**config.mk**
```make
export PLATFORM = asap7
export DESIGN_NAME = fir_poly_ctrl
export DESIGN_NICKNAME = d
export VERILOG_FILES = /design/src/rtl/fir_poly_ctrl_pkg.sv /design/src/rtl/fir_poly_ctrl_dly.sv /design/src/rtl/fir_poly_ctrl.sv
export SDC_FILE = /design/constraint.sdc
export NUM_CORES = 1
export LEC_CHECK = 0
export ABC_AREA = 1
export BUFFER_PORTS_ARGS = -buffer_cell BUFx2_ASAP7_75t_R
export CAP_MARGIN = 20
export CORE_MARGIN = 1.2
export CORE_UTILIZATION = 36
export CORNER = BC
export DETAILED_ROUTE_END_ITERATION = 8
export GPL_ROUTABILITY_DRIVEN = 0
export GPL_TIMING_DRIVEN = 1
export PLACE_DENSITY = 0.57
export SYNTH_ARGS = -nofsm -noshare
export SYNTH_HDL_FRONTEND = slang
export SYNTH_SLANG_ARGS = --single-unit
```
**constraint.sdc**
```tcl
# times in ps, capacitances in fF
create_clock -name clk_i -period 240 [get_ports clk_i]
set_input_delay 12 -clock clk_i [delete_from_list [all_inputs] [get_ports clk_i]]
set_output_delay 12 -clock clk_i [all_outputs]
set_load 1 [all_outputs]
```
**src/rtl/fir_poly_ctrl_pkg.sv**
```systemverilog
// Shared definitions for the polyphase FIR decimator MAC sequencer:
// default sweep geometry, FSM encoding and the per-issue flag bundle.
package fir_poly_ctrl_pkg;

    localparam int POLY_BANK_LEN_DEF      = 60;
    localparam int POLY_BANK_LEN_LOG2_DEF = 6;
    localparam int PIPE_LATENCY_DEF       = 4;
    localparam int OVR_CNT_WIDTH_DEF      = 8;

    typedef enum logic {
        ST_IDLE = 1'b0,
        ST_RUN  = 1'b1
    } state_t;

    // One entry per issue cycle, travelling alongside the ROM/multiplier data
    typedef struct packed {
        logic rd;
        logic first;
        logic last;
    } tap_flags_t;

endpackage

```
**src/rtl/fir_poly_ctrl_dly.sv**
```systemverilog
// Flag delay line matching the ROM + multiplier latency. Each stage holds
// the {rd, first, last} flags of one issue cycle, so overlapping sweeps
// stay separate.
module fir_poly_ctrl_dly
    import fir_poly_ctrl_pkg::*;
#(
    parameter int DEPTH = PIPE_LATENCY_DEF
) (
    input  logic       clk_i,
    input  logic       clr_i,
    input  logic [2:0] flags_i,
    output logic [2:0] flags_o,
    output logic       any_rd_o
);

    tap_flags_t [DEPTH-1:0] pipe;

    // Shift flags one stage per clock; clear empties the whole line
    always_ff @(posedge clk_i) begin
        if (clr_i) begin
            pipe <= '0;
        end else begin
            pipe[0] <= flags_i;
            for (int i = 1; i < DEPTH; i++) begin
                pipe[i] <= pipe[i-1];
            end
        end
    end

    // Any issued read still in flight keeps the sequencer busy
    always_comb begin
        any_rd_o = 1'b0;
        for (int i = 0; i < DEPTH; i++) begin
            any_rd_o = any_rd_o | pipe[i].rd;
        end
    end

    assign flags_o = pipe[DEPTH-1];

endmodule

```
**src/rtl/fir_poly_ctrl.sv**
```systemverilog
// Tap sweep sequencer for the polyphase FIR decimator MAC datapath.
// Each accepted output-rate strobe sweeps the coefficient ROM address over
// all taps, drives accumulator clear/enable in step with the pipeline and
// flags the final bank sums. Strobes arriving mid-sweep are counted as
// overruns.
module fir_poly_ctrl
    import fir_poly_ctrl_pkg::*;
#(
    parameter int POLY_BANK_LEN      = POLY_BANK_LEN_DEF,
    parameter int POLY_BANK_LEN_LOG2 = POLY_BANK_LEN_LOG2_DEF,
    parameter int PIPE_LATENCY       = PIPE_LATENCY_DEF,
    parameter int OVR_CNT_WIDTH      = OVR_CNT_WIDTH_DEF
) (
    input  logic                          clk_i,
    input  logic                          rst_n_i,
    input  logic                          ce_i,
    input  logic                          sample_en_i,
    input  logic                          ovr_clr_i,
    output logic [POLY_BANK_LEN_LOG2-1:0] tap_addr_o,
    output logic                          tap_rd_o,
    output logic                          acc_clr_o,
    output logic                          acc_en_o,
    output logic                          sum_vld_o,
    output logic                          busy_o,
    output logic                          ovr_o,
    output logic [OVR_CNT_WIDTH-1:0]      ovr_cnt_o
);

    localparam logic [POLY_BANK_LEN_LOG2-1:0] LAST_ADDR =
        POLY_BANK_LEN_LOG2'(POLY_BANK_LEN - 1);

    state_t                        state_q, state_d;
    logic [POLY_BANK_LEN_LOG2-1:0] cnt_q;
    logic                          running, at_last, accept, ovr_evt;
    logic                          flush;
    tap_flags_t                    dly_in, dly_out;
    logic                          dly_any_rd;
    logic                          sum_vld_q, ovr_q;
    logic [OVR_CNT_WIDTH-1:0]      ovr_cnt_q;

    // Reset and a low enable both return the sequencer to a clean idle state
    assign flush = !rst_n_i || !ce_i;

    // FSM state register
    always_ff @(posedge clk_i) begin
        if (flush) begin
            state_q <= ST_IDLE;
        end else begin
            state_q <= state_d;
        end
    end

    // FSM next state: a strobe on the last issue cycle chains the next sweep
    always_comb begin
        state_d = state_q;
        case (state_q)
            ST_IDLE: if (sample_en_i) state_d = ST_RUN;
            ST_RUN:  if (at_last && !sample_en_i) state_d = ST_IDLE;
            default: state_d = ST_IDLE;
        endcase
    end

    // FSM decode: strobe accept vs. overrun, per-issue flags
    always_comb begin
        running = (state_q == ST_RUN);
        at_last = running && (cnt_q == LAST_ADDR);
        accept  = sample_en_i && (!running || at_last);
        ovr_evt = sample_en_i && running && !at_last;
        dly_in  = '{rd: running, first: running && (cnt_q == '0), last: at_last};
    end

    // Tap address counter; rests at 0 whenever no sweep is issuing
    always_ff @(posedge clk_i) begin
        if (flush) begin
            cnt_q <= '0;
        end else if (accept || at_last) begin
            cnt_q <= '0;
        end else if (running) begin
            cnt_q <= cnt_q + 1'b1;
        end
    end

    fir_poly_ctrl_dly #(
        .DEPTH (PIPE_LATENCY)
    ) u_dly (
        .clk_i    (clk_i),
        .clr_i    (flush),
        .flags_i  (dly_in),
        .flags_o  (dly_out),
        .any_rd_o (dly_any_rd)
    );

    // Result valid lines up with the accumulator output register
    always_ff @(posedge clk_i) begin
        if (flush) begin
            sum_vld_q <= 1'b0;
            ovr_q     <= 1'b0;
        end else begin
            sum_vld_q <= dly_out.last;
            ovr_q     <= ovr_evt;
        end
    end

    // Saturating overrun counter; holds while disabled, clear + event gives 1
    always_ff @(posedge clk_i) begin
        if (!rst_n_i) begin
            ovr_cnt_q <= '0;
        end else if (ce_i) begin
            if (ovr_evt) begin
                if (ovr_clr_i) begin
                    ovr_cnt_q <= OVR_CNT_WIDTH'(1);
                end else if (ovr_cnt_q != '1) begin
                    ovr_cnt_q <= ovr_cnt_q + 1'b1;
                end
            end else if (ovr_clr_i) begin
                ovr_cnt_q <= '0;
            end
        end
    end

    assign tap_addr_o = cnt_q;
    assign tap_rd_o   = running;
    assign acc_en_o   = dly_out.rd;
    assign acc_clr_o  = dly_out.rd && dly_out.first;
    assign sum_vld_o  = sum_vld_q;
    assign busy_o     = running || dly_any_rd || sum_vld_q;
    assign ovr_o      = ovr_q;
    assign ovr_cnt_o  = ovr_cnt_q;

endmodule
```
**asap7_excerpts/config.mk**
```make
# Excerpt of asap7/config.mk
# The design's config.mk overrides what is set with ?=.
export DONT_USE_CELLS          = *x1p*_ASAP7* *xp*_ASAP7*
export DONT_USE_CELLS          += SDF* ICG*
export IO_PLACER_H             ?= M4
export IO_PLACER_V             ?= M5
export PLACE_DENSITY ?= 0.60
export MIN_ROUTING_LAYER       ?= M2
export MIN_CLK_ROUTING_LAYER   ?= M4
export MAX_ROUTING_LAYER       ?= M7
```
**asap7_excerpts/tech.lef**
```lef
# Excerpt of asap7/lef/asap7_tech_1x_201209.lef
LAYER M1
  TYPE ROUTING ;
  DIRECTION VERTICAL ;
  PITCH 0.036 ;
  WIDTH 0.018 ;
END M1
LAYER M2
  TYPE ROUTING ;
  DIRECTION HORIZONTAL ;
  WIDTH 0.018 ;
  PITCH 0.045 0.036 ;
END M2
LAYER M3
  TYPE ROUTING ;
  DIRECTION VERTICAL ;
  PITCH 0.036 ;
  WIDTH 0.018 ;
END M3
LAYER M4
  TYPE ROUTING ;
  DIRECTION HORIZONTAL ;
  PITCH 0.048 ;
  WIDTH 0.024 ;
END M4
LAYER M5
  TYPE ROUTING ;
  DIRECTION VERTICAL ;
  PITCH 0.048 ;
  WIDTH 0.024 ;
END M5
LAYER M6
  TYPE ROUTING ;
  DIRECTION HORIZONTAL ;
  PITCH 0.064 ;
  WIDTH 0.032 ;
END M6
LAYER M7
  TYPE ROUTING ;
  DIRECTION VERTICAL ;
  PITCH 0.064 ;
  WIDTH 0.032 ;
  TYPE ROUTING ;
  DIRECTION VERTICAL ;
END M7
# Excerpt of asap7/lef/asap7sc7p5t_28_R_1x_220121a.lef
SITE asap7sc7p5t
  CLASS CORE ;
  SIZE 0.054 BY 0.270 ;
END asap7sc7p5t
```
**asap7_excerpts/setRC.tcl**
```tcl
# Excerpt of asap7/setRC.tcl
# Resistance in kohm and capacitance in fF, per um of wire. Final timing uses extracted values instead.
set_layer_rc -layer M2 -resistance 4.62311E-02 -capacitance 1.84542E-01
set_layer_rc -layer M3 -resistance 3.63251E-02 -capacitance 1.53955E-01
set_layer_rc -layer M4 -resistance 2.03083E-02 -capacitance 1.89434E-01
set_layer_rc -layer M5 -resistance 1.93005E-02 -capacitance 1.71593E-01
set_layer_rc -layer M6 -resistance 1.18619E-02 -capacitance 1.76146E-01
set_layer_rc -layer M7 -resistance 1.25311E-02 -capacitance 1.47030E-01
set_wire_rc -signal -resistance 3.23151E-02 -capacitance 1.73323E-01
set_wire_rc -clock -resistance 5.13971E-02 -capacitance 1.44549E-01
```
**asap7_excerpts/cells.lib**
```liberty
/* Parts of the Liberty data used for synthesis and timing (excerpt, values as in the source).
   Cells: for some kinds of gate, the type with the most instances after synthesis of the first run.
   It also covers part of the worst setup path after synthesis of the first run. Delay tables are
   given for some arcs of that path, cut to the rows and columns near its slews and loads. Further
   tables are examples, with their first few index points only. Units and nominal conditions, the
   same in each file, are given once. Other cells, attributes and tables are omitted. */
/* asap7/lib/NLDM/asap7sc7p5t_INVBUF_RVT_FF_nldm_220122.lib.gz */
library (asap7sc7p5t_INVBUF_RVT_FF_nldm_211120) {
  delay_model : table_lookup;
  capacitive_load_unit (1,ff);
  leakage_power_unit : "1pW";
  time_unit : "1ps";
  voltage_unit : "1V";
  input_threshold_pct_fall : 50;
  input_threshold_pct_rise : 50;
  nom_temperature : 0;
  nom_voltage : 0.77;
  output_threshold_pct_fall : 50;
  output_threshold_pct_rise : 50;
  slew_lower_threshold_pct_fall : 10;
  slew_lower_threshold_pct_rise : 10;
  slew_upper_threshold_pct_fall : 90;
  slew_upper_threshold_pct_rise : 90;
  operating_conditions (PVT_0P77V_0C) {
    process : 1;
    temperature : 0;
    voltage : 0.77;
  }
  lu_table_template (delay_template_7x7_x1) {
    variable_1 : input_net_transition;
    variable_2 : total_output_net_capacitance;
  }
  cell (INVx1_ASAP7_75t_R) {
    area : 0.04374;
    leakage_power () {
      value : 32.6162;
    }
    pin (Y) {
      direction : output;
      function : "!A";
    }
    pin (A) {
      direction : input;
      capacitance : 0.683716;
    }
  }
  cell (INVx3_ASAP7_75t_R) {
    area : 0.0729;
    pin (Y) {
      direction : output;
      function : "!A";
      timing () {
        related_pin : "A";
        timing_sense : negative_unate;
        timing_type : combinational;
        cell_fall (delay_template_7x7_x1) {
          index_1 ("20, 40, 80");
          index_2 ("1.44, 2.88");
          values ( \
            "6.05869, 8.23703", \
            "7.5174, 10.3766", \
            "9.16174, 12.9761" \
          );
        }
      }
    }
    pin (A) {
      direction : input;
      capacitance : 1.95945;
    }
  }
}
/* asap7/lib/NLDM/asap7sc7p5t_OA_RVT_FF_nldm_211120.lib.gz */
library (asap7sc7p5t_OA_RVT_FF_nldm_211120) {
  lu_table_template (delay_template_7x7_x1) {
    variable_1 : input_net_transition;
    variable_2 : total_output_net_capacitance;
  }
  cell (OAI21x1_ASAP7_75t_R) {
    area : 0.11664;
    pin (Y) {
      direction : output;
      function : "(!A1 * !A2) + (!B)";
      timing () {
        related_pin : "A1";
        timing_sense : negative_unate;
        timing_type : combinational;
        cell_rise (delay_template_7x7_x1) {
          index_1 ("5, 10");
          index_2 ("2.88, 5.76, 11.52");
          values ( \
            "13.247, 20.5936, 35.1885", \
            "14.7337, 22.0504, 36.7651" \
          );
        }
      }
    }
    pin (A1) {
      direction : input;
      capacitance : 1.23921;
    }
    pin (A2) {
      direction : input;
      capacitance : 1.07892;
    }
    pin (B) {
      direction : input;
      capacitance : 1.37889;
    }
  }
}
/* asap7/lib/NLDM/asap7sc7p5t_SIMPLE_RVT_FF_nldm_211120.lib.gz */
library (asap7sc7p5t_SIMPLE_RVT_FF_nldm_250407) {
  lu_table_template (delay_template_7x7) {
    variable_1 : input_net_transition;
    variable_2 : total_output_net_capacitance;
  }
  power_lut_template (power_template_7x7) {
    variable_1 : input_transition_time;
    variable_2 : total_output_net_capacitance;
  }
  cell (NAND2x2_ASAP7_75t_R) {
    area : 0.1458;
    pin (Y) {
      direction : output;
      function : "(!A) + (!B)";
      timing () {
        related_pin : "A";
        timing_sense : negative_unate;
        timing_type : combinational;
        cell_rise (delay_template_7x7) {
          index_1 ("10, 20, 40");
          index_2 ("1.44, 2.88, 5.76, 11.52");
          values ( \
            "9.34862, 11.3785, 15.3199, 23.0438", \
            "12.2252, 14.6549, 18.7669, 26.515", \
            "16.3774, 19.5022, 24.8643, 33.517" \
          );
        }
      }
    }
    pin (A) {
      direction : input;
      capacitance : 2.09909;
    }
    pin (B) {
      direction : input;
      capacitance : 2.22176;
    }
  }
  cell (NOR2x1_ASAP7_75t_R) {
    area : 0.08748;
    cell_leakage_power : 45.8729;
    leakage_power () {
      value : 45.8729;
    }
    pin (Y) {
      direction : output;
      function : "(!A * !B)";
      timing () {
        related_pin : "A";
        timing_sense : negative_unate;
        timing_type : combinational;
        cell_rise (delay_template_7x7) {
          index_1 ("10, 20, 40");
          index_2 ("0.72, 1.44, 2.88");
          values ( \
            "8.09743, 10.0696, 13.8263", \
            "9.68593, 12.0373, 16.2116", \
            "11.8207, 14.7139, 19.708" \
          );
        }
      }
      timing () {
        related_pin : "B";
        timing_sense : negative_unate;
        timing_type : combinational;
        cell_fall (delay_template_7x7) {
          index_1 ("40, 80");
          index_2 ("0.72, 1.44");
          values ( \
            "11.1162, 14.5169", \
            "14.1667, 18.6409" \
          );
        }
      }
      internal_power () {
        related_pin : "B";
        rise_power (power_template_7x7) {
          index_1 ("5, 10");
          index_2 ("0.72, 1.44, 2.88");
          values ( \
            "0.582777, 0.596245, 0.607077", \
            "0.567803, 0.578972, 0.593691" \
          );
        }
      }
    }
    pin (A) {
      direction : input;
      capacitance : 1.08944;
    }
    pin (B) {
      direction : input;
      capacitance : 1.10419;
    }
  }
  cell (NOR2x2_ASAP7_75t_R) {
    area : 0.1458;
    pin (Y) {
      direction : output;
      function : "(!A * !B)";
      timing () {
        related_pin : "B";
        timing_sense : negative_unate;
        timing_type : combinational;
        cell_fall (delay_template_7x7) {
          index_1 ("10, 20, 40, 80");
          index_2 ("1.44, 2.88, 5.76");
          values ( \
            "7.20706, 9.18673, 12.7118", \
            "8.93499, 11.553, 15.7468", \
            "11.2469, 14.6501, 20.1329", \
            "14.3224, 18.793, 26.023" \
          );
        }
      }
    }
    pin (A) {
      direction : input;
      capacitance : 2.10831;
    }
    pin (B) {
      direction : input;
      capacitance : 2.22658;
    }
  }
}
/* asap7/lib/NLDM/asap7sc7p5t_SEQ_RVT_FF_nldm_220123.lib */
library (asap7sc7p5t_SEQ_RVT_FF_nldm_220123) {
  lu_table_template (delay_template_7x7) {
    variable_1 : input_net_transition;
    variable_2 : total_output_net_capacitance;
  }
  power_lut_template (passive_power_template_7x1) {
    variable_1 : input_transition_time;
  }
  cell (DFFHQNx1_ASAP7_75t_R) {
    area : 0.2916;
    leakage_power () {
      value : 150.698;
    }
    pin (QN) {
      direction : output;
      function : "IQN";
      timing () {
        related_pin : "CLK";
        timing_sense : non_unate;
        timing_type : rising_edge;
        cell_rise (delay_template_7x7) {
          index_1 ("5, 10");
          index_2 ("2.88, 5.76, 11.52");
          values ( \
            "42.5329, 51.6495, 67.6078", \
            "44.0722, 53.2093, 69.1807" \
          );
        }
      }
    }
    pin (CLK) {
      direction : input;
      capacitance : 0.52201;
      internal_power () {
        when : "(!D * !QN)";
        fall_power (passive_power_template_7x1) {
          index_1 ("5, 10, 20");
          values ( \
            "0.729938, 0.724046, 0.718802" \
          );
        }
      }
    }
    pin (D) {
      direction : input;
      capacitance : 0.62135;
    }
    ff (IQN,IQNN) {
      clocked_on : "CLK";
      next_state : "!D";
    }
  }
}
```
* Word-level counts from Yosys, hierarchy flattened
Index checks and enable logic that the tools add are counted.
** Word-level totals
- Input bits :: 5
- Bits in registers :: 29
- Output and inout bits :: 20
** Operators by class
- Equal/unequal tests :: 2
- Reduce and logical (&&, ||, !) cells :: 22
- Add/sub/neg operators :: 2
- Multiplexer cells :: 7
- Bitwise gates (word level) :: 4
** Operators with widths (count)
- 8-bit 2-to-1 mux :: 4
- 8-bit by 1-bit adder with 8-bit output, second input constant :: 1
- 8-bit != test, second input constant :: 1
- 1-bit logical AND :: 7
- 6-bit by 1-bit adder with 6-bit output, second input constant :: 1
- 6-bit == test, second input constant :: 1
- 6-bit logical NOT :: 1
- 1-bit logical NOT :: 5
- 1-bit logical OR :: 5
- 2-bit nonzero test :: 2
- 1-bit OR :: 3
- 3-bit AND reduction :: 1
- 1-bit 2-to-1 mux :: 2
- 1-bit one-hot mux with 2 select lines :: 1
- 2-bit OR reduction :: 1
- 1-bit inverter :: 1

* Logic depth before layout (Yosys ltp)
Gate-level depths: netlist of the first run.
- Word-level depth :: 6
- Gate-level depth with buffers :: 9
- Mapped depth without buffers :: 8

* Hierarchy
A second synthesis of the first run with hierarchy kept.
** Unflattened totals
- Cells, all modules :: 172
- Area, all modules :: 22.599 um^2
** Modules (own cells, without submodules)
- fir_poly_ctrl :: area each 16.461 um^2, times used 1, cells an instance 135, seq. area each 4.957 um^2
- fir_poly_ctrl_dly :: area each 6.138 um^2, times used 1, cells an instance 37, seq. area each 3.499 um^2

* Worst setup path after synthesis of the first run
OpenSTA, ideal clock, no wires.
- Path type :: reg-to-reg
- From :: register ovr_cnt_q[0], in the netlist ovr_cnt_o[0]
- To :: register ovr_cnt_q[1], in the netlist ovr_cnt_o[1]
- Slack :: 56.4 ps
- Period minus slack after synthesis :: 183.6 ps
- Required time :: 224.7 ps
- Data arrival time :: 168.3 ps
- Buffers on the path :: 0
- Library setup time :: 15.3 ps
- Stages on the path, launching flop included :: 9
- Cells stage by stage :: DFFHQNx1 > NOR2x2 > NAND2x2 > NOR2x2 > NAND3x2 > INVx3 > OAI21x1 > NOR2x1 > NOR2x1
** Between the ends
- Word-level cells in the longest chain between the ends :: 4
- Elaborated cells between the ends (all ways) :: 7
** RTL lines
- start: declaration :: RTL line fir_poly_ctrl.sv:39 : logic [OVR_CNT_WIDTH-1:0] ovr_cnt_q;
- start signal: assignment :: RTL line fir_poly_ctrl.sv:113 : ovr_cnt_q <= ovr_cnt_q + 1'b1;
- 8-bit by 1-bit adder with 8-bit output :: RTL line fir_poly_ctrl.sv:113
- 8-bit 2-to-1 mux :: RTL line fir_poly_ctrl.sv:112 : end else if (ovr_cnt_q != '1) begin
- 8-bit 2-to-1 mux :: RTL line fir_poly_ctrl.sv:110 : if (ovr_clr_i) begin
- 8-bit 2-to-1 mux :: RTL line fir_poly_ctrl.sv:109 : if (ovr_evt) begin
Parallel ways exist; a longest one is shown, timed or not. The select of a mux whose other input is x is not followed.
A chain may end at the register's enable or synchronous reset.

* Worst setup path after layout of the first run
- From :: register ovr_cnt_q[0], in the netlist ovr_cnt_o[0]
- To :: register ovr_cnt_q[5], in the netlist ovr_cnt_o[5]
The elaborated chain is that of the path after synthesis.

* Cells and area after synthesis of the first run, for the excerpt's cell types
** Cells by type
- NOR2x1 :: count 30, area of all instances 2.624 um^2
- DFFHQNx1 :: count 29, area of all instances 8.456 um^2
- INVx1 :: count 20, area of all instances 0.875 um^2
- OAI21x1 :: count 10, area of all instances 1.166 um^2
- NAND2x2 :: count 3, area of all instances 0.437 um^2
- NOR2x2 :: count 2, area of all instances 0.292 um^2
- INVx3 :: count 1, area of all instances 0.073 um^2
- types not in the excerpt (20) :: count 71, area of all instances 7.654 um^2
- total :: count 166, area of all instances 21.578 um^2

* Slew, load and delay along the worst setup path after synthesis of the first run
OpenSTA, ideal clock, no wires.
** Start of the path
- Path type :: reg-to-reg
- Launch clock arrival :: 0.0 ps
** Arc by arc
- DFFHQNx1 :: timing arc CLK -> QN, transitions rise -> rise, input slew 0.0 ps, fanout 4, load capacitance 4.41 fF, arc delay 45.8 ps, output arrival 45.8 ps
- NOR2x2 :: timing arc A -> Y, transitions rise -> fall, input slew 34.4 ps, fanout 3, load capacitance 4.11 fF, arc delay 17.8 ps, output arrival 63.6 ps
- NAND2x2 :: timing arc A -> Y, transitions fall -> rise, input slew 20.4 ps, fanout 3, load capacitance 4.25 fF, arc delay 16.7 ps, output arrival 80.3 ps
- NOR2x2 :: timing arc B -> Y, transitions rise -> fall, input slew 20.2 ps, fanout 3, load capacitance 4.97 fF, arc delay 14.6 ps, output arrival 94.9 ps
- NAND3x2 :: timing arc A -> Y, transitions fall -> rise, input slew 17.7 ps, fanout 3, load capacitance 4.27 fF, arc delay 15.6 ps, output arrival 110.5 ps
- INVx3 :: timing arc A -> Y, transitions rise -> fall, input slew 25.1 ps, fanout 1, load capacitance 1.22 fF, arc delay 6.1 ps, output arrival 116.6 ps
- OAI21x1 :: timing arc A1 -> Y, transitions fall -> rise, input slew 7.4 ps, fanout 8, load capacitance 8.66 fF, arc delay 28.7 ps, output arrival 145.2 ps
- NOR2x1 :: timing arc B -> Y, transitions rise -> fall, input slew 55.1 ps, fanout 1, load capacitance 1.09 fF, arc delay 14.2 ps, output arrival 159.5 ps
- NOR2x1 :: timing arc A -> Y, transitions fall -> rise, input slew 16.9 ps, fanout 1, load capacitance 0.62 fF, arc delay 8.9 ps, output arrival 168.3 ps
** End of the path
- Data arrival time :: 168.3 ps
- Required time :: 224.7 ps
- Slack :: 56.4 ps

==> results of run 1 <==
==> registers in the layout, indices dropped and copies added (netlist names) <==
register       cells
u_dly.flags_o      3
u_dly.pipe         9
ovr_cnt_o          8
ovr_o              1
tap_rd_o           1
tap_addr_o         6
sum_vld_o          1
==> area by class of cell <==
cell class	instances	area share
clock inverters	2	0.005767
repair buffers	29	0.08362
inverters	28	0.05363
well taps	56	0.06459
clock buffers	6	0.02364
multi-input cells	101	0.4343
flip-flops and latches	29	0.3345
==> cells in the mapped netlist (3+ instances only) <==
cell type	instances
NOR2x1_ASAP7_75t_R	30
NAND2x2_ASAP7_75t_R	3
NOR3x1_ASAP7_75t_R	3
AOI21x1_ASAP7_75t_R	10
INVx2_ASAP7_75t_R	7
OAI21x1_ASAP7_75t_R	10
AO21x1_ASAP7_75t_R	3
OA21x2_ASAP7_75t_R	3
DFFHQNx1_ASAP7_75t_R	29
NAND2x1_ASAP7_75t_R	14
INVx1_ASAP7_75t_R	20
AND3x1_ASAP7_75t_R	6
XOR2x2_ASAP7_75t_R	7
BUFx3_ASAP7_75t_R	3
==> stage by stage <==
stage	util	instance area (µm²)	hold slack (ps)
CTS	0.4361	25.28	2.009
global placement	0.4170	24.17	30.37
global route	0.4361	25.28	2.697
detailed placement	0.4170	24.17	30.63
finish	0.4361	25.28	3.165
floorplan	-	21.58	12.01
==> per-layer routing <==
layer  GRT usage  vias up
M1             -      562
M2       0.09445      713
M3       0.08462       56
M4       0.02298       18
M5       0.01928        0
M6             0        0
M7             0        -
==> cell families after synthesis <==
logic type	count (synthesis)
AOI/OAI and AO/OA	26
xor gates and xnor gates	9
buffers and inverters	36
DFF	29
and+or+nand+nor	66
==> power breakdown <==
group / switching, W / internal, W / total (W)
combinational: 0.0000181 / 0.0000109 / 0.0000290
clock: 0.0000698 / 0.0000605 / 0.000130
sequential: 0.00000286 / 0.000183 / 0.000186
==> worst max-delay path by stage <==
stage            startpoint            to  slack [ps]  cells after the start
3_5_place_dp   ovr_cnt_o[0]  ovr_cnt_o[1]          44                      8
2_1_floorplan  ovr_cnt_o[0]  ovr_cnt_o[1]          56                      8
5_1_grt        ovr_cnt_o[0]  ovr_cnt_o[5]          32                      8
3_3_place_gp   ovr_cnt_o[0]  ovr_cnt_o[1]          48                      8
6_report       ovr_cnt_o[0]  ovr_cnt_o[5]          43                      8
4_1_cts        ovr_cnt_o[0]  ovr_cnt_o[6]          43                      8
==> worst max-delay path: stages (launching register included) <==
cell,delay [ps]
DFFHQNx1_ASAP7_75t_R,53
NOR2x2_ASAP7_75t_R,19
NAND2x2_ASAP7_75t_R,18
NOR2x2_ASAP7_75t_R,15
NAND3x2_ASAP7_75t_R,16
INVx3_ASAP7_75t_R,6
OAI21x1_ASAP7_75t_R,31
NAND2x1_ASAP7_75t_R,13
AOI21x1_ASAP7_75t_R,10
==> repair_timing <==
action                                 4_1_cts  5_1_grt
endpoints found under the hold margin        8        0
setup endpoints to repair                    0        0
hold buffers                                 5        0
==> implementation parameters, run 1 <==
Parameter                              Value

Run status
  Outcome ... finished, final reports clean

Timing
  Setup repair after global routing missed its margin ... false
  Minimum clock period ... 197.2 ps
  TNS Setup ... 0 ps
  Final cycle utilization of the critical path ... 0.8217
  Setup skew after layout ... about 3.2 ps
  Number of pins exceeding their max-slew limit in the final report ... 0
  Total setup violations reported at the end of the flow ... 0
  Final critical-path setup slack ... around 43 ps
  Transition time at the pin with the least slew margin ... ~64 ps
  FMAX ... 5070 MHz
  Number of failing hold endpoints at the final stage ... 0
  Worst slew slack as a fraction of its limit ... 0.7992

Global route
  Wire length of the first global-routing pass ... 577 µm
  Pin count of the biggest net entering global routing ... 11
  GR Util All Layers ... 0.04520
  Via count of the first global-routing pass ... 1345
  Total grt overflow ... 0

Clocking
  CTS buffer count ... 5
  Total number of H-tree levels ... 2
  Clock transition at the registers of the reported paths ... about 23 ps
  Clock tree from TritonCTS ... built
  Root buffer selected by CTS ... BUFx2_ASAP7_75t_R
  Number of gates resized after cts ... 0
  Post-CTS setup repair buffer count ... 0
  Clock sink count ... 29
  Clock insertion delay at the later pin of the skew report ... 37 ps
  Buffer depth of the longest clock path ... 2

Route
  Initial DRC count ... 24
  Antenna violation net count after detailed routing ... 0
  Top routing layer in use ... M5
  Wire per inst ... roughly 1.4 µm
  Routed M3 length ... between 150 and 200 µm
  Number of vias after detailed routing ... 1349
  M4 wire length ... 29 µm
  DR DRC count ... 0
  Vias per Instance ... 5.375
  Wl on M2 ... 139 µm
  Detailed Routing Iterations Pass 1 ... 2
  Wirelength, routed ... 343 µm

Logic synthesis
  Synth Area per Inst ... around 0.13 µm²
  Synth Net Count ... 171
  Number of library cell types mapped by synthesis ... 27
  Simple-gate area share of the yosys netlist ... 0.3074
  Sequential element share of the synthesized area ... 0.3919
  Fraction of synthesized cell area in xor and xnor cells ... 0.06689
  Main synth FF type ... DFFHQNx1_ASAP7_75t_R
  Synthesis warning total ... 1
  Post-synthesis adder-cell area fraction ... 0
  Biggest area consumer among synthesized cells ... DFFHQNx1_ASAP7_75t_R
  Synthesis-stage register bit count ... 29
  Top-area cell type share of the netlist area ... 0.3919
  Dominant cells by area after synthesis ... DFFHQNx1_ASAP7_75t_R 39%, NOR2x1_ASAP7_75t_R 12%, NAND2x1_ASAP7_75t_R 5.7%
  Main combinational cell family by area after synthesis ... simple AND/OR/NAND/NOR gates
  Share of flip-flops with an asynchronous set or reset ... 0
  Post-Synthesis Cell Area ... 21.58 µm²
  Number of instances in the synthesized netlist ... 166
  Complex-gate fraction of the synthesized area ... 0.1345

Finish
  Filler-free cell count of the finished design ... 251
  Multi-input combinational cell area ... 10.98 µm²
  Final-stage net count ... 199
  Filler instances ... 312
  Commonest non-fill, non-tap cell in the layout ... BUFx2_ASAP7_75t_R
  Layout overhead on the synthesized area ... 17.16%
  Most frequent cells in the layout ... 34 x BUFx2_ASAP7_75t_R, 30 x NOR2x1_ASAP7_75t_R, 29 x DFFHQNx1_ASAP7_75t_R
  Register Area ... 8.456 µm²
  Share of post-route cells with drive strength above 1 ... 0.3333
  Total inserted antenna cells ... 0

Worst setup path
  Setup slack of the most critical reg-to-reg path ... between 40 and 50 ps
  Required time of the critical path ... 265 ps
  Count of cells along the worst register-to-register path ... 8
  Crit path kind ... reg -> reg
  Arrival time reported for the critical path endpoint ... 222 ps
  CP Launch Type ... flop
  Critical R2R Launch ... ovr_cnt_o[0]
  Reg-to-reg endpoint ... ovr_cnt_o[5]
  Largest fanout on the critical path ... 8
  CP endpoint kind ... flop

Floorplanning
  Ports ... 25
  Effective utilization at floorplan ... 0.3722
  Placement Rows ... 28
  Standard cell core area ... 57.97 µm²
  Die width ... 10.14 µm
  Die Outline Area ... ~100 µm²
  Vertical extent of the die ... 10.14 µm

Place
  Post-detail-place hpwl ... 272.7 µm
  Number of buffers added on ports ... 24
  Worst setup slack before clock tree synthesis ... 43.95 ps
  Number of cells after detailed placement ... 238

Min path
  Hold/Removal Path Class ... in -> reg
  Hold path startpoint ... rst_n_i
  Count of cells along the worst hold path ... 4
  Capture endpoint of the worst hold path ... ovr_cnt_o[1]

Power
  Worst vdd rail ir drop ... roughly 0.0023 V
  Power density over the cells ... 13650 mW/mm²
  Static leakage ... 14.36 nW
  Final Total Pwr ... between 0.0003 and 0.0004 W

Job
  Max-cap check violation count ... 0
No activity file was read; power rests on OpenSTA's default activity.
==> inputs of run 2 (changes only) <==
==> constraint.sdc (replaced) <==
# times in ps, capacitances in fF
create_clock -name clk_i -period 205 [get_ports clk_i]
set_input_delay 10.25 -clock clk_i [delete_from_list [all_inputs] [get_ports clk_i]]
set_output_delay 10.25 -clock clk_i [all_outputs]
set_load 1 [all_outputs]
==> run 2 against run 1 <==
  * First-iteration DRC count decreased by 25%
  * Sequential share of layout area decreased by 0.68 points
  * Final cell count increased by 2.4%
  * Global-route usage decreased by 0.094 points
  * Critical path type unchanged
  * Largest power group unchanged
==> implementation parameters, run 2 (same netlist as run 1, synthesis figures left out) <==
Parameter                              Value

Clocking
  Clock tree from TritonCTS ... built (unchanged)
  Total number of H-tree levels ... 2 (unchanged)
  Clock sink count ... 29 (unchanged)
  Clock transition at the registers of the reported paths ... 21 ps (was 23 ps)
  CTS buffer count ... 5 (unchanged)
  Buffer depth of the longest clock path ... 2 (unchanged)
  Root buffer selected by CTS ... BUFx2_ASAP7_75t_R (unchanged)
  Number of gates resized after cts ... 0 (unchanged)
  Clock insertion delay at the later pin of the skew report ... 37 ps (about the same)

Global route
  Wire length of the first global-routing pass ... 567 µm (was 577 µm)
  Pin count of the biggest net entering global routing ... 11 (unchanged)
  Via count of the first global-routing pass ... 1312 (was 1345)
  GR Util All Layers ... 0.04426 (was 0.04520)
  Total grt overflow ... 0 (unchanged)

Power
  Static leakage ... 15.18 nW (was 14.36 nW)
  Power density over the cells ... 15610 mW/mm² (was 13650 mW/mm²)
  Worst vdd rail ir drop ... 0.004425 V (was 0.002295 V)
  Final Total Pwr ... 0.0004029 W (was 0.0003450 W)

Timing
  Total setup violations reported at the end of the flow ... 0 (unchanged)
  Minimum clock period ... 189.8 ps (was 197.2 ps)
  Final cycle utilization of the critical path ... 0.9258 (was 0.8217)
  Worst slew slack as a fraction of its limit ... 0.7975 (was 0.7992)
  TNS Setup ... 0 ps (unchanged)
  Setup repair after global routing missed its margin ... false (unchanged)
  Number of failing hold endpoints at the final stage ... 0 (unchanged)
  FMAX ... 5269 MHz (was 5070 MHz)
  Number of pins exceeding their max-slew limit in the final report ... 0 (unchanged)
  Transition time at the pin with the least slew margin ... 64.80 ps (was 64.26 ps)
  Setup skew after layout ... 2.867 ps (was 3.192 ps)

Job
  Max-cap check violation count ... 0 (unchanged)

Place
  Number of buffers added on ports ... 24 (unchanged)
  Number of cells after detailed placement ... 244 (was 238)
  Placement Cell Area ... 24.70 µm² (was 24.17 µm²)
  Post-detail-place hpwl ... 264.8 µm (was 272.7 µm)

Floorplanning
  Ports ... 25 (unchanged)
  Die Outline Area ... 102.9 µm² (unchanged)
  Die width ... 10.14 µm (unchanged)
  Vertical extent of the die ... 10.14 µm (unchanged)
  Effective utilization at floorplan ... 0.3722 (unchanged)
  Standard cell core area ... 57.97 µm² (unchanged)
  Placement Rows ... 28 (unchanged)

Finish
  Largest register FFs ... 9 (unchanged)
  Filler instances ... 322 (was 312)
  Multi-input combinational cell area ... 10.98 µm² (unchanged)
  Filler-free cell count of the finished design ... 257 (was 251)
  Layout overhead on the synthesized area ... 19.60% (was 17.16%)
  Largest reg by FF count ... u_dly.pipe (unchanged)
  Total inserted antenna cells ... 0 (unchanged)
  Share of post-route cells with drive strength above 1 ... 0.3532 (was 0.3333)
  Register Area ... 8.456 µm² (unchanged)
  Design area ... 25.81 µm² (was 25.28 µm²)
  Final-stage net count ... 205 (was 199)
  Commonest non-fill, non-tap cell in the layout ... BUFx2_ASAP7_75t_R (unchanged)
  Most frequent cells in the layout ... 34 x BUFx2_ASAP7_75t_R, 30 x NOR2x1_ASAP7_75t_R, 29 x DFFHQNx1_ASAP7_75t_R (unchanged)
  Layout Utilization ... 0.4452 (was 0.4361)

Worst setup path
  Arrival time reported for the critical path endpoint ... 214 ps (was 222 ps)
  Largest fanout on the critical path ... 8 (unchanged)
  Chain of cells forming the critical path ... NOR2x2 -> NAND2x2 -> NOR2x2 -> NAND3x2 -> INVx3 -> OAI21x1 -> NAND2x1 -> AOI21x1 (unchanged)
  Stage delay of the slowest cell on the critical path ... 51 ps (was 53 ps)
  Setup slack of the most critical reg-to-reg path ... 15 ps (was 43 ps)
  Required time of the critical path ... 229 ps (was 265 ps)
  CP endpoint kind ... flop (unchanged)
  CP Launch Type ... flop (unchanged)
  Count of cells along the worst register-to-register path ... 8 (unchanged)
  Slowest stage cell, crit path ... DFFHQNx1_ASAP7_75t_R (unchanged)
  Critical R2R Launch ... ovr_cnt_o[1] (was ovr_cnt_o[0])
  Crit path kind ... reg -> reg (unchanged)
  Worst Path Buf+Inv ... 1 (unchanged)
  Family with the most delay on the worst path ... simple AND/OR/NAND/NOR gates (unchanged)
  Reg-to-reg endpoint ... ovr_cnt_o[4] (was ovr_cnt_o[5])
  Cell type with the highest occurrence count on the critical path ... NOR2x2_ASAP7_75t_R (unchanged)

Route
  Wl on M2 ... 139 µm (unchanged)
  Wire per inst ... 1.284 µm (was 1.367 µm)
  Number of vias after detailed routing ... 1319 (was 1349)
  DR DRC count ... 0 (unchanged)
  M4 wire length ... 28 µm (was 29 µm)
  Vias per Instance ... 5.132 (was 5.375)
  Routed M3 length ... 148 µm (was 161 µm)
  Wirelength, routed ... 330 µm (was 343 µm)
  Initial DRC count ... 18 (was 24)
  Detailed Routing Iterations Pass 1 ... 2 (unchanged)
  Antenna violation net count after detailed routing ... 0 (unchanged)

Min path
  Hold path startpoint ... rst_n_i (unchanged)
  Count of cells along the worst hold path ... 4 (unchanged)
  Hold/Removal Path Class ... in -> reg (unchanged)
  Capture endpoint of the worst hold path ... ovr_cnt_o[1] (unchanged)

Run status
  Outcome ... finished, final reports clean (unchanged)
[run 2: repair_timing]
item	in CTS	in global routing
endpoints found under the hold margin	8	0
hold buffers	5	0
setup buffers	0	0
[run 2: power breakdown]
part / internal (W) / switching [W]
combinational: 0.0000143 / 0.0000222
sequential: 0.000214 / 0.00000252
clock: 0.0000707 / 0.0000790
total: 0.000299 / 0.000104
[run 2: how the worst max path moves through the flow]
stage,endpoint,start,slack [ps],depth (start not counted)
after floorplan,ovr_cnt_o[1],ovr_cnt_o[0],21,8
after global placement,ovr_cnt_o[1],ovr_cnt_o[1],18,8
after detailed placement,ovr_cnt_o[1],ovr_cnt_o[1],15,8
after CTS,ovr_cnt_o[4],ovr_cnt_o[1],15,8
after global routing,ovr_cnt_o[5],ovr_cnt_o[1],6,8
final,ovr_cnt_o[4],ovr_cnt_o[1],15,8
[run 2: tightest hold or removal path: stages]
cell and delay, ps:
BUFx2_ASAP7_75t_R 10, BUFx2_ASAP7_75t_R 18, OAI21x1_ASAP7_75t_R 7, NOR2x1_ASAP7_75t_R 6
[run 2: final cells by class]
| cell class | instances | area share |
|---|---|---|
| multi-input cells | 101 | 0.4254 |
| well taps | 56 | 0.06328 |
| clock buffers | 6 | 0.02316 |
| flip-flops and latches | 29 | 0.3277 |
| repair buffers | 35 | 0.1023 |
| clock inverters | 2 | 0.005650 |
| inverters | 28 | 0.05254 |
[run 2: through the flow]
stage	setup slack, ps	hold slack, ps
3_5_place_dp	15.25	28.94
4_1_cts	14.66	1.893
6_report	15.20	2.894
2_1_floorplan	21.35	10.26
3_3_place_gp	18.03	28.50
5_1_grt	5.978	0.8561
[run 2: per-layer routing]
layer  part of all wire  GRT usage
M7                    0          0
M6                    0          0
M5                0.042    0.02137
M4                0.085    0.02258
M3                 0.45    0.08154
M2                 0.42    0.09169
==> inputs of run 3 (changes only) <==
--- a/config.mk
+++ b/config.mk
@@ -9,12 +9,12 @@
 export BUFFER_PORTS_ARGS = -buffer_cell BUFx2_ASAP7_75t_R
 export CAP_MARGIN = 20
 export CORE_MARGIN = 1.2
-export CORE_UTILIZATION = 36
+export CORE_UTILIZATION = 45
 export CORNER = BC
 export DETAILED_ROUTE_END_ITERATION = 8
 export GPL_ROUTABILITY_DRIVEN = 0
 export GPL_TIMING_DRIVEN = 1
-export PLACE_DENSITY = 0.57
+export PLACE_DENSITY = 0.68
 export SYNTH_ARGS = -nofsm -noshare
 export SYNTH_HDL_FRONTEND = slang
 export SYNTH_SLANG_ARGS = --single-unit
==> run 3 against run 2 <==
  * Final cell count is 2.7% lower
  * First-iteration DRC count is 5.6% higher
  * Fmax is 1.5% lower
  * Via count is 2.1% higher
  * Non-clock buffer count is 1 lower
  * Sequential share of layout area is 0.49 points higher
  * Register-to-register slack worse by 3 ps
  * Worst setup slack worse by 2.9 ps
  * Utilization is 10 points higher
  * Die area is 15% lower
  * Worst hold slack better by 0.56 ps
  * Sequential power hardly changed
  * Highest routed layer unchanged
==> implementation parameters, run 3 (same netlist as run 1, synthesis figures left out) <==
Parameter                              Value

Run status
  Outcome ... finished, final reports clean (unchanged)

Global route
  Pin count of the biggest net entering global routing ... 10 (was 11)
  Total grt overflow ... 0 (unchanged)
  GR Util All Layers ... 0.04843 (was 0.04426)
  Wire length of the first global-routing pass ... 540 µm (was 567 µm)
  Via count of the first global-routing pass ... 1339 (was 1312)

Finish
  Multi-input combinational cell area ... 10.98 µm² (unchanged)
  Register Area ... 8.456 µm² (unchanged)
  Final-stage net count ... 204 (was 205)
  Largest reg by FF count ... u_dly.pipe (unchanged)
  Share of post-route cells with drive strength above 1 ... 0.3500 (was 0.3532)
  Most frequent cells in the layout ... 35 x BUFx2_ASAP7_75t_R, 30 x NOR2x1_ASAP7_75t_R, 29 x DFFHQNx1_ASAP7_75t_R (was 34 x BUFx2_ASAP7_75t_R, 30 x NOR2x1_ASAP7_75t_R, 29 x DFFHQNx1_ASAP7_75t_R)
  Layout overhead on the synthesized area ... 17.84% (was 19.60%)
  Total inserted antenna cells ... 0 (unchanged)
  Design area ... 25.43 µm² (was 25.81 µm²)
  Largest register FFs ... 9 (unchanged)
  Filler instances ... 232 (was 322)
  Commonest non-fill, non-tap cell in the layout ... BUFx2_ASAP7_75t_R (unchanged)

Route
  DR DRC count ... 0 (unchanged)
  Wl on M2 ... 134 µm (was 139 µm)
  M4 wire length ... 22 µm (was 28 µm)
  Antenna violation net count after detailed routing ... 0 (unchanged)
  Detailed Routing Iterations Pass 1 ... 2 (unchanged)
  Initial DRC count ... 19 (was 18)
  Vias per Instance ... 5.388 (was 5.132)
  Wire per inst ... 1.272 µm (was 1.284 µm)
  Wirelength, routed ... 318 µm (was 330 µm)
  Routed M3 length ... 146 µm (was 148 µm)
  Top routing layer in use ... M5 (unchanged)
  Number of vias after detailed routing ... 1347 (was 1319)

Worst setup path
  Crit path kind ... reg -> reg (unchanged)
  Critical path launch point ... ovr_cnt_o[1] (unchanged)
  Reg-to-reg endpoint ... ovr_cnt_o[4] (unchanged)
  Count of cells along the worst register-to-register path ... 8 (unchanged)
  Cell type with the highest occurrence count on the critical path ... NOR2x2_ASAP7_75t_R (unchanged)
  Slowest stage cell, crit path ... DFFHQNx1_ASAP7_75t_R (unchanged)
  Largest fanout on the critical path ... 8 (unchanged)
  CP Launch Type ... flop (unchanged)
  Required time of the critical path ... 229 ps (about the same)
  CP endpoint kind ... flop (unchanged)
  Capturing instance or port of the critical path ... ovr_cnt_o[4] (unchanged)
  Stage delay of the slowest cell on the critical path ... 50 ps (was 51 ps)
  Chain of cells forming the critical path ... NOR2x2 -> NAND2x2 -> NOR2x2 -> NAND3x2 -> INVx3 -> OAI21x1 -> NAND2x1 -> AOI21x1 (unchanged)
  Critical R2R Launch ... ovr_cnt_o[1] (unchanged)
  Arrival time reported for the critical path endpoint ... 216 ps (was 214 ps)
  Setup slack of the most critical reg-to-reg path ... 12 ps (was 15 ps)

Timing
  Worst slew slack as a fraction of its limit ... 0.7943 (was 0.7975)
  Setup repair after global routing missed its margin ... false (unchanged)
  FMAX ... 5189 MHz (was 5269 MHz)
  Total setup violations reported at the end of the flow ... 0 (unchanged)
  Number of failing hold endpoints at the final stage ... 0 (unchanged)
  Number of pins exceeding their max-slew limit in the final report ... 0 (unchanged)
  TNS Setup ... 0 ps (unchanged)
  Final cycle utilization of the critical path ... 0.9400 (was 0.9258)
  Final critical-path setup slack ... 12.30 ps (was 15.20 ps)
  Transition time at the pin with the least slew margin ... 65.84 ps (was 64.80 ps)
  Minimum clock period ... 192.7 ps (was 189.8 ps)
  Setup skew after layout ... 3.316 ps (was 2.867 ps)

Place
  Number of buffers added on ports ... 24 (unchanged)
  Worst setup slack before clock tree synthesis ... 12.53 ps (was 15.25 ps)
  Placement Cell Area ... 24.44 µm² (was 24.70 µm²)
  Post-detail-place hpwl ... 259.4 µm (was 264.8 µm)

Floorplanning
  Die Outline Area ... 86.94 µm² (was 102.9 µm²)
  Vertical extent of the die ... 9.324 µm (was 10.14 µm)
  Placement Rows ... 25 (was 28)
  Effective utilization at floorplan ... 0.4661 (was 0.3722)
  Standard cell core area ... 46.29 µm² (was 57.97 µm²)
  Ports ... 25 (unchanged)
  Die width ... 9.324 µm (was 10.14 µm)

Clocking
  Total number of H-tree levels ... 2 (unchanged)
  Buffer depth of the longest clock path ... 2 (unchanged)
  CTS buffer count ... 5 (unchanged)
  Number of gates resized after cts ... 0 (unchanged)
  Clock transition at the registers of the reported paths ... 20 ps (was 21 ps)
  Root buffer selected by CTS ... BUFx2_ASAP7_75t_R (unchanged)
  Clock sink count ... 29 (unchanged)
  Clock tree from TritonCTS ... built (unchanged)
  Clock insertion delay at the later pin of the skew report ... 36 ps (was 37 ps)

Power
  Worst vdd rail ir drop ... 0.003292 V (was 0.004425 V)
  Power density over the cells ... 14940 mW/mm² (was 15610 mW/mm²)
  Final Total Pwr ... 0.0003799 W (was 0.0004029 W)
  Static leakage ... 14.88 nW (was 15.18 nW)

Job
  Max-cap check violation count ... 0 (unchanged)

Min path
  Hold/Removal Path Class ... in -> reg (unchanged)
## run 3: how the worst min path moves through the flow
stage                startpoint            to  depth (start not counted)
floorplan           sample_en_i         ovr_o                          1
global placement    sample_en_i         ovr_o                          2
detailed placement  sample_en_i         ovr_o                          2
CTS                     rst_n_i  ovr_cnt_o[0]                          4
global route        sample_en_i      tap_rd_o                          3
finish                  rst_n_i  ovr_cnt_o[1]                          4
## run 3: critical path, delay by kind of cell (launching register included)
kind	cells	cell delay, ps
AOI/OAI and AO/OA	2	43
and+or+nand+nor	5	78
buffers and inverters	1	6
DFF	1	50
## run 3: timing repair
action / in CTS / in global routing
setup buffers: 0 / 0
hold buffers: 5 / 0
endpoints found under the setup margin: 0 / 0
endpoints found under the hold margin: 8 / 0
## run 3: metal layers
metal,up-vias,track usage
M6,0,0
M1,572,-
M3,52,0.09133
M2,707,0.1030
M4,16,0.02378
M5,0,0.01941
M7,-,0
## run 3: stage by stage
stage	utilization	hold WS (ps)	instances
finish	0.5493	3.455	250
global route	0.5493	2.440	250
CTS	0.5493	2.708	250
detailed placement	0.5279	28.51	237
global placement	0.5279	28.09	237
floorplan	-	10.26	166
## run 3: final cells by class
class	count	area share
multi-input cells	101	0.4318
flip-flops and latches	29	0.3326
repair buffers	34	0.1003
well taps	50	0.05734
inverters	28	0.05333
clock buffers	7	0.02179
clock inverters	1	0.002867
## run 3: report_power, final
group	switching, W	total [W]	internal [W]	leakage, nW
sequential	0.00000230	0.000217	0.000214	4.78
clock	0.0000734	0.000127	0.0000531	0.397
combinational	0.0000224	0.0000367	0.0000143	9.70
